===== config.mk =====
export PLATFORM = asap7
export DESIGN_NAME = bcd_to_fnd
export DESIGN_NICKNAME = d
export VERILOG_FILES = /design/src/rtl/bcd_to_fnd_pkg.sv /design/src/rtl/bcd_to_fnd_add_sub_4bit.sv /design/src/rtl/bcd_to_fnd.sv
export SDC_FILE = /design/constraint.sdc
export NUM_CORES = 1
export LEC_CHECK = 0
export BUFFER_PORTS_ARGS = -buffer_cell BUFx4_ASAP7_75t_R
export CAP_MARGIN = 20
export CORE_UTILIZATION = 45
export CORNER = BC
export DETAILED_ROUTE_END_ITERATION = 6
export HOLD_SLACK_MARGIN = 5.0
export PLACE_DENSITY = 0.69
export SLEW_MARGIN = 0
export SYNTH_ARGS = -nofsm -noshare
export SYNTH_HDL_FRONTEND = slang
export SYNTH_SLANG_ARGS = --single-unit

===== constraint.sdc =====
# times in ps, capacitances in fF
create_clock -name i_clk -period 393 [get_ports i_clk]
set_input_delay 78.6 -clock i_clk [delete_from_list [all_inputs] [get_ports i_clk]]
set_output_delay 78.6 -clock i_clk [all_outputs]
set_load 0.5 [all_outputs]

===== src/rtl/bcd_to_fnd_pkg.sv =====
// Shared constants and decode helpers for the add/subtract FND display block.
// Segment order is {dp,g,f,e,d,c,b,a}, active-low; digit enables are active-low.
package bcd_to_fnd_pkg;

  localparam logic [7:0] FONT_0 = 8'hC0;
  localparam logic [7:0] FONT_1 = 8'hF9;
  localparam logic [7:0] FONT_2 = 8'hA4;
  localparam logic [7:0] FONT_3 = 8'hB0;
  localparam logic [7:0] FONT_4 = 8'h99;
  localparam logic [7:0] FONT_5 = 8'h92;
  localparam logic [7:0] FONT_6 = 8'h82;
  localparam logic [7:0] FONT_7 = 8'hF8;
  localparam logic [7:0] FONT_8 = 8'h80;
  localparam logic [7:0] FONT_9 = 8'h90;
  localparam logic [7:0] FONT_A = 8'h88;
  localparam logic [7:0] FONT_B = 8'h83;
  localparam logic [7:0] FONT_C = 8'hC6;
  localparam logic [7:0] FONT_D = 8'hA1;
  localparam logic [7:0] FONT_E = 8'h86;
  localparam logic [7:0] FONT_F = 8'h8E;
  localparam logic [7:0] FONT_BLANK = 8'hFF;

  localparam logic [3:0] DIGIT_0   = 4'b1110;
  localparam logic [3:0] DIGIT_1   = 4'b1101;
  localparam logic [3:0] DIGIT_2   = 4'b1011;
  localparam logic [3:0] DIGIT_3   = 4'b0111;
  localparam logic [3:0] DIGIT_OFF = 4'b1111;

  function automatic logic [7:0] font_of(input logic [3:0] val);
    logic [7:0] f;
    case (val)
      4'h0: f = FONT_0;
      4'h1: f = FONT_1;
      4'h2: f = FONT_2;
      4'h3: f = FONT_3;
      4'h4: f = FONT_4;
      4'h5: f = FONT_5;
      4'h6: f = FONT_6;
      4'h7: f = FONT_7;
      4'h8: f = FONT_8;
      4'h9: f = FONT_9;
      4'hA: f = FONT_A;
      4'hB: f = FONT_B;
      4'hC: f = FONT_C;
      4'hD: f = FONT_D;
      4'hE: f = FONT_E;
      default: f = FONT_F;
    endcase
    return f;
  endfunction

  function automatic logic [3:0] digit_of(input logic [1:0] sel);
    logic [3:0] d;
    case (sel)
      2'd0: d = DIGIT_0;
      2'd1: d = DIGIT_1;
      2'd2: d = DIGIT_2;
      default: d = DIGIT_3;
    endcase
    return d;
  endfunction

endpackage


===== src/rtl/bcd_to_fnd_add_sub_4bit.sv =====
// Combinational 4-bit ripple add/subtract: B is inverted and carry-in set when
// i_mode=1, so o_c=1 on subtract means no borrow.
module add_sub_4bit (
  input  logic [3:0] i_a,
  input  logic [3:0] i_b,
  input  logic       i_mode,
  output logic [3:0] o_sum,
  output logic       o_c
);

  logic [3:0] b_x;
  logic [4:0] carry;

  assign b_x      = i_b ^ {4{i_mode}};
  assign carry[0] = i_mode;

  for (genvar i = 0; i < 4; i++) begin : g_fa
    assign o_sum[i]   = i_a[i] ^ b_x[i] ^ carry[i];
    assign carry[i+1] = (i_a[i] & b_x[i]) | (carry[i] & (i_a[i] ^ b_x[i]));
  end

  assign o_c = carry[4];

endmodule


===== src/rtl/bcd_to_fnd.sv =====
// Registered add/subtract with hex glyph output onto one scanned FND digit.
// Blanking forces digit and font off but the carry register still tracks the adder.
module bcd_to_fnd
  import bcd_to_fnd_pkg::*;
(
  input  logic       i_clk,
  input  logic       i_reset_n,
  input  logic [3:0] i_a,
  input  logic [3:0] i_b,
  input  logic       i_mode,
  input  logic [1:0] i_digitSelect,
  input  logic       i_en,
  output logic [3:0] o_digit,
  output logic [7:0] o_font,
  output logic       o_c
);

  logic [3:0] sum;
  logic       carry;

  logic [3:0] digit_d, digit_q;
  logic [7:0] font_d,  font_q;
  logic       c_d,     c_q;

  add_sub_4bit u_add_sub (
    .i_a    (i_a),
    .i_b    (i_b),
    .i_mode (i_mode),
    .o_sum  (sum),
    .o_c    (carry)
  );

  always_comb begin
    digit_d = DIGIT_OFF;
    font_d  = FONT_BLANK;
    c_d     = carry;
    if (!i_en) begin
      digit_d = digit_of(i_digitSelect);
      font_d  = font_of(sum);
    end
  end

  always_ff @(posedge i_clk or negedge i_reset_n) begin
    if (!i_reset_n) begin
      digit_q <= DIGIT_OFF;
      font_q  <= FONT_BLANK;
      c_q     <= 1'b0;
    end else begin
      digit_q <= digit_d;
      font_q  <= font_d;
      c_q     <= c_d;
    end
  end

  assign o_digit = digit_q;
  assign o_font  = font_q;
  assign o_c     = c_q;

endmodule


==> results.yml, run 1 <==
status:
  status: "completed"
sta:
  rsz0062_at_grt: "no"
  timing.final.crit_share_pct: 80.9
  tns_ps: 0
  relSlewSlack_pct: 67.9
  layout_min_cycle_time_ps: 318
  setup_violations: 0
  clock.fmax_mhz: 3140
  finalHoldViolCount: 0
  worst_pin_slew_ps: 103
  slew_violations: 0
cts:
  cts_made_buffers: 3
  tritoncts: "built"
  clock-sinks: 12
  root_buffer: "BUFx2"
  path_clk_slew_ps: 14
  postCtsSetupBuffers: 0
  clk_path_buf_depth: 2
  cts_hold_buffers: 0
  cts_resized: 0
  cts_max_level: 1
floorplan:
  die_x_um: 6.87
  die_h_um: 6.87
  ios: 27
  rows: 17
  core-area_sq_um: 22.1
  die-area_sq_um: 47.2
  initial_core_util_pct: 48.4
routing:
  wl_per_cell_um: 1.06
  m2Wirelength_um: 56
  drt_wl_total_um: 161
  wl_m4_um: 13
  ant_nets: 0
  firstDrtPassIters: 2
  viasPerCell: 4.89
  wl_m3_um: 79
  drt_iter0_drc: 12
  drc: 0
  route.vias.total: 743
logic_synthesis:
  synth_area_per_cell_sq_um: 0.133
  yosysMostFrequentCell: "INVx1"
  synth_top_area_share_pct: 42.6
  yosysWarnings: 1
  synthArstFlopShare_pct: 100
  synth_ff_type: "DFFASRHQNx1"
  synth_top_area_cell: "DFFASRHQNx1"
  yosys-top-cells-count: "22 x INVx1, 12 x DFFASRHQNx1, 10 x AO21x1"
  ys_ff_latch: 12
  netlist_area_sq_um: 10.7
  syn_inst: 80
  synth_area_leaders: "DFFASRHQNx1 43%, INVx1 9.0%, AO21x1 8.2%"
  yosysSeqAreaShare_pct: 42.6
  ys_types: 19
critical_path:
  cp_top_family: "adder cells"
  cp.required_ps: 408
  cp-end-kind: "flop"
  cp.arrival_ps: 333
  critical_path.max_stage_delay_ps: 79
  start_kind: "input port"
  cp_max_fo: 7
  cp_num_buf_inv: 3
  path_cells: "BUFx4 > AND2x2 > AO21x1 > FAx1 > INVx1 > FAx1 > INVx1 > AND3x1 > AO21x1 > AO221x1"
  critical_path.slowest_cell: "FAx1"
  critical_path_class: "in -> reg"
final_layout:
  fillers: 140
  diodes: 0
  syn_to_final_growth_pct: 38.4
  nets: 137
  drive_gt1_share_pct: 36.4
  final_area_sq_um: 14.8
power_and_ir_drop:
  peakVddDrop_mv: 2.97
  power_density_mw_per_mm2: 10600
  power_leakage_uw: 0.00791
job:
  drv_cap: 0
global_route:
  grt_overflow: 0
  first_global_vias: 732
  grt_usage_pct: 4.75
  grt_pass1_wl_um: 296
  grt_max_degree: 13
worst_hold_path:
  min_path_type: "in -> async"
placed_design:
  io_buffers: 25
  dpl.hpwl_um: 150
  place_congestion: 0.467
  placed_cell_area_sq_um: 14.6
## metal layers
layer | global-route usage [%] | part of all wire, % | up-vias
M5 | 3.77 | 6.8 | 0
M1 | - | - | 308
M3 | 8.71 | 49 | 36
M6 | 0 | 0 | 0
M4 | 1.72 | 8.1 | 9
M7 | 0 | 0 | -
M2 | 9.38 | 35 | 390
## flip-flops by register name, indices dropped and copies added, names as in the netlist
signal / cells
o_c: 1
o_digit: 4
o_font: 7
## kinds of logic after synthesis
kind of cell | Yosys count | synth area share [%]
compound gates | 18 | 18.0
xor+xnor | 6 | 9.02
other cells | 1 | 0.410
fa+ha+maj | 4 | 6.97
simple gates | 12 | 9.97
buf+inv | 27 | 13.0
flops | 12 | 42.6
## cell usage in the layout, fill, tap and decap left out, types with 4 or more instances in the layout
cell type     n
AO221x1       4
BUFx4        25
AO21x1       10
XOR2x2        4
OR3x1         5
TIEHIx1      13
INVx1        22
DFFASRHQNx1  12
## stage by stage
stage	utilization (%)	power (uW)	hold slack (ps)	cells	setup WS, ps
2_1_floorplan	-	110	52.8	92	46.1
3_3_place_gp	66.0	134	88.4	149	45.2
3_5_place_dp	66.0	135	88.3	149	43.1
4_1_cts	67.0	157	50.4	152	73.6
5_1_grt	67.0	163	50.1	152	61.6
6_report	67.0	157	50.5	152	74.9
## where the power goes
group	internal (uW)	switching [uW]	total [uW]
Clock	10.3	12.9	23.2
Combinational	44.8	35.4	80.2
Sequential	51.1	1.97	53.1
Total	106	50.3	157
## area by class of cell
cell class | count | area (sq um) | area share (%)
inverters | 23 | 1.02 | 6.91
flip-flops and latches | 12 | 4.55 | 30.8
well taps | 34 | 0.991 | 6.71
clock buffers | 3 | 0.219 | 1.48
repair buffers | 27 | 2.73 | 18.5
multi-input cells | 40 | 4.69 | 31.8
tie cells | 13 | 0.569 | 3.85
## worst paths after layout
check                          start                    to  slack, ps  depth (start not counted)
setup / recovery              i_a[0]   o_font[0]$_DFF_PN1_         75                         10
max in group asynchronous  i_reset_n  o_digit[0]$_DFF_PN1_        319                          1
min in group i_clk              i_en   o_font[6]$_DFF_PN1_         72                          2
hold / removal             i_reset_n         o_c$_DFF_PN0_         51                          1
(Power assumes the default switching activity.)
==> run 2: changes to the inputs <==
==> constraint.sdc (replaced) <==
# times in ps, capacitances in fF
create_clock -name i_clk -period 330 [get_ports i_clk]
set_input_delay 66 -clock i_clk [delete_from_list [all_inputs] [get_ports i_clk]]
set_output_delay 66 -clock i_clk [all_outputs]
set_load 0.5 [all_outputs]
==> results.yml, run 2 (synthesis results as in run 1) <==
final_layout:
  nets: 138
  final_cell_mix: "25 x BUFx4, 22 x INVx1, 13 x TIEHIx1"
  drive_gt1_share_pct: 37.0
  diodes: 0
  largest_register_ffs: 7
  fillers: 132
  seqCellArea_sq_um: 4.55
  syn_to_final_growth_pct: 39.2
  final_common_cell: "BUFx4"
  utilization_pct: 67.3
  multiInputGateArea_sq_um: 4.69
routing:
  drt_wl_total_um: 172
  firstDrtPassIters: 2
  ant_nets: 0
  drc: 0
  viasPerCell: 5.12
  route.vias.total: 783
  wl_per_cell_um: 1.12
  drt_iter0_drc: 18
cts:
  postCtsSetupBuffers: 0
  clock-sinks: 12
  cts_max_level: 1
  clk_path_buf_depth: 2
  tritoncts: "built"
  cts_made_buffers: 3
  cts_hold_buffers: 0
  cts_resized: 0
  root_buffer: "BUFx2"
  path_clk_slew_ps: 15
power_and_ir_drop:
  switchingPower_uw: 61.1
  power_leakage_uw: 0.00798
  power_frac_comb_pct: 51.4
  power_uw: 189
  sequentialPowerShare_pct: 33.5
  p_int_uw: 128
  switching_share_pct: 32.4
  peakVddDrop_mv: 3.89
  clkPwrFrac_pct: 15.2
  power_density_mw_per_mm2: 12700
sta:
  worst_pin_slew_ps: 44.6
  setup_violations: 0
  finalHoldViolCount: 0
  layout_min_cycle_time_ps: 283
  timing.final.crit_share_pct: 85.8
  clock.fmax_mhz: 3530
  relSlewSlack_pct: 86.1
  rsz0062_at_grt: "no"
  slew_violations: 0
  timing.hold.ws_ps: 36.6
critical_path:
  cp_max_fo: 8
  cp-end-kind: "flop"
  critical_path_class: "in -> reg"
  cp.arrival_ps: 299
  cp.required_ps: 346
  start_kind: "input port"
job:
  drv_cap: 0
floorplan:
  die-area_sq_um: 47.2
  rows: 17
  core-area_sq_um: 22.1
  die_h_um: 6.87
  ios: 27
  die_x_um: 6.87
  initial_core_util_pct: 48.4
status:
  status: "completed"
global_route:
  grt_pass1_wl_um: 312
  grt_overflow: 0
  first_global_vias: 769
  grt_usage_pct: 4.97
  grt_max_degree: 13
placed_design:
  io_buffers: 25
  dpl.hpwl_um: 149
  place_congestion: 0.463
worst_hold_path:
  min_path_type: "in -> async"
[run 2: changes by cell type in the layout (fill, tap and decap cells not counted), sizes merged]
cell / before / now
BUF: 30 / 31
[run 2: per-layer routing]
metal	GRT usage, %	wire [um]	vias to the layer above
M7	0	0	-
M6	0	0	0
M2	10.4	57	394
M1	-	-	310
M4	1.03	14	21
M5	3.68	14	0
M3	9.43	86	58
[run 2: power by group through the flow]
stage,Clock (uW),Sequential (uW),Combinational [uW]
after floorplan,0,64.3,67.1
after global placement,0,64.4,96.8
after detailed placement,0,64.5,97.4
after CTS,29.0,63.2,97.5
after global routing,30.4,63.4,102
final,28.6,63.2,97.0
[run 2: layout make-up]
cell class                 count  area share (%)
tap                           34            6.67
inverter                      23            6.87
clock buffer                   3            1.47
multi-input combinational     40            31.6
tie                           13            3.83
timing repair buffer          28            18.9
sequential                    12            30.6
[run 2: worst max-delay path: stages]
cell	delay [ps]
BUFx4	18
AND2x2	14
AO21x1	18
FAx1	16
INVx1	12
FAx1	24
FAx1	41
INVx1	28
OR3x1	25
OA211x2	26
OAI21x1	9
[run 2: worst paths after layout]
| check | start | end | depth (start not counted) |
|---|---|---|---|
| max | i_b[0] | o_font[3]$_DFF_PN1_ | 11 |
| min | i_reset_n | o_c$_DFF_PN0_ | 1 |
| max in group asynchronous | i_reset_n | o_digit[1]$_DFF_PN1_ | 1 |
| min in group i_clk | i_en | o_font[6]$_DFF_PN1_ | 2 |
[run 2: metrics by stage]
step                      setup slack [ps]  std cells  instance area, sq um  setup TNS (ps)
after floorplan                     -0.877         92                  11.2          -0.877
after global placement                18.3        150                  14.6               0
after detailed placement              15.0        150                  14.6               0
after CTS                             45.2        153                  14.9               0
after global routing                  38.4        153                  14.9               0
final                                 46.8        153                  14.9               0
==> run 3: changes to the inputs <==
--- a/config.mk
+++ b/config.mk
@@ -12,6 +12,7 @@
 export DETAILED_ROUTE_END_ITERATION = 6
 export HOLD_SLACK_MARGIN = 5.0
 export PLACE_DENSITY = 0.69
+export RECOVER_POWER = 25
 export SLEW_MARGIN = 0
 export SYNTH_ARGS = -nofsm -noshare
 export SYNTH_HDL_FRONTEND = slang
==> results.yml, run 3 (synthesis results as in run 1) <==
cts:
  cts_resized: 0
  root_buffer: "BUFx2"
  path_clk_slew_ps: 15
  cts_hold_buffers: 0
  clk_path_buf_depth: 2
  cts_made_buffers: 3
  tritoncts: "built"
  postCtsSetupBuffers: 0
  clock-sinks: 12
  cts_max_level: 1
routing:
  drc: 0
  wl_m4_um: 14
  drt_iter0_drc: 18
  ant_nets: 0
  viasPerCell: 5.12
  drt_wl_total_um: 172
  route.vias.total: 784
  m2Wirelength_um: 57
  wl_m3_um: 86
  wl_per_cell_um: 1.12
  firstDrtPassIters: 2
critical_path:
  cp.required_ps: 346
  cp_max_fo: 8
  start_kind: "input port"
  cp.arrival_ps: 299
  cp-end-kind: "flop"
  critical_path_class: "in -> reg"
final_layout:
  finalNonFillerCells: 153
  syn_to_final_growth_pct: 38.9
  seqCellArea_sq_um: 4.55
  diodes: 0
  multiInputGateArea_sq_um: 4.69
  drive_gt1_share_pct: 37.0
  nets: 138
  final_cell_mix: "24 x BUFx4, 22 x INVx1, 13 x TIEHIx1"
  fillers: 133
  final_common_cell: "BUFx4"
  largest_register_ffs: 7
  final_area_sq_um: 14.8
floorplan:
  ios: 27
  die_h_um: 6.87
  initial_core_util_pct: 48.4
  die-area_sq_um: 47.2
  rows: 17
  die_x_um: 6.87
  core-area_sq_um: 22.1
power_and_ir_drop:
  switchingPower_uw: 61.1
  p_int_uw: 128
  power_frac_comb_pct: 51.3
  power_density_mw_per_mm2: 12700
  peakVddDrop_mv: 3.89
  power_leakage_uw: 0.00795
  sequentialPowerShare_pct: 33.5
  clkPwrFrac_pct: 15.2
  switching_share_pct: 32.4
sta:
  layout_min_cycle_time_ps: 283
  clock.fmax_mhz: 3530
  finalHoldViolCount: 0
  relSlewSlack_pct: 84.1
  setup_violations: 0
  timing.final.crit_share_pct: 85.8
  worst_pin_slew_ps: 50.8
  rsz0062_at_grt: "no"
  slew_violations: 0
placed_design:
  dp.cells: 150
  dpl.hpwl_um: 149
  placed_cell_area_sq_um: 14.6
  io_buffers: 25
  place_congestion: 0.463
job:
  drv_cap: 0
global_route:
  grt_usage_pct: 4.97
  grt_overflow: 0
  grt_pass1_wl_um: 312
  first_global_vias: 769
  grt_max_degree: 13
status:
  status: "completed"
worst_hold_path:
  min_path_type: "in -> async"
## run 3: cell types whose count changed in the layout (fill, tap and decap cells not counted)
cell   delta
BUFx4     -1
BUFx2     +1
## run 3: worst max-delay path by stage
stage / startpoint / endpoint / slack (ps) / cells after the start
CTS: i_a[0] / o_font[3]$_DFF_PN1_ / 45 / 11
detailed placement: i_a[0] / o_font[3]$_DFF_PN1_ / 15 / 11
finish: i_b[0] / o_font[3]$_DFF_PN1_ / 47 / 11
global route: i_b[0] / o_font[3]$_DFF_PN1_ / 38 / 11
floorplan: i_a[0] / o_font[3]$_DFF_PN1_ / -0.9 / 10
global placement: i_a[0] / o_font[3]$_DFF_PN1_ / 18 / 11
## run 3: power groups by stage
| stage | Clock (uW) | Combinational [uW] | Sequential [uW] |
|---|---|---|---|
| final | 28.6 | 96.8 | 63.2 |
| after global routing | 30.4 | 102 | 63.4 |
| after CTS | 29.0 | 97.5 | 63.2 |
| after detailed placement | 0 | 97.4 | 64.5 |
| after global placement | 0 | 96.8 | 64.4 |
| after floorplan | 0 | 67.1 | 64.3 |
## run 3: critical path, cell delays in order
cell and delay [ps]:
BUFx4 18, AND2x2 14, AO21x1 18, FAx1 16, INVx1 12, FAx1 24, FAx1 41, INVx1 28
OR3x1 25, OA211x2 26, OAI21x1 9
## run 3: layout make-up
| cell class | instances | area share (%) |
|---|---|---|
| Clock buffer | 3 | 1.47 |
| Tap cell | 34 | 6.69 |
| Tie cell | 13 | 3.83 |
| Timing Repair Buffer | 28 | 18.8 |
| Inverter | 23 | 6.88 |
| Multi-Input combinational cell | 40 | 31.7 |
| Sequential cell | 12 | 30.7 |
## run 3: routing by layer
metal  GRT usage [%]  up-vias  part of all wire, %
M3              9.43       58                   50
M2              10.4      395                   33
M1                 -      310                    -
M7                 0        -                    0
M6                 0        0                    0
M5              3.68        0                  8.1
M4              1.03       21                  8.1
## run 3: metrics by stage
step | hold WS [ps] | setup slack (ps) | TNS [ps] | utilization (%) | power, uW
final | 39.1 | 46.8 | 0 | 67.2 | 189
after global placement | 75.4 | 18.3 | 0 | 66.4 | 161
after global routing | 38.9 | 38.4 | 0 | 67.2 | 195
after detailed placement | 75.5 | 15.0 | 0 | 66.4 | 162
after CTS | 37.2 | 45.2 | 0 | 67.3 | 190
after floorplan | 40.2 | -0.877 | -0.877 | - | 131
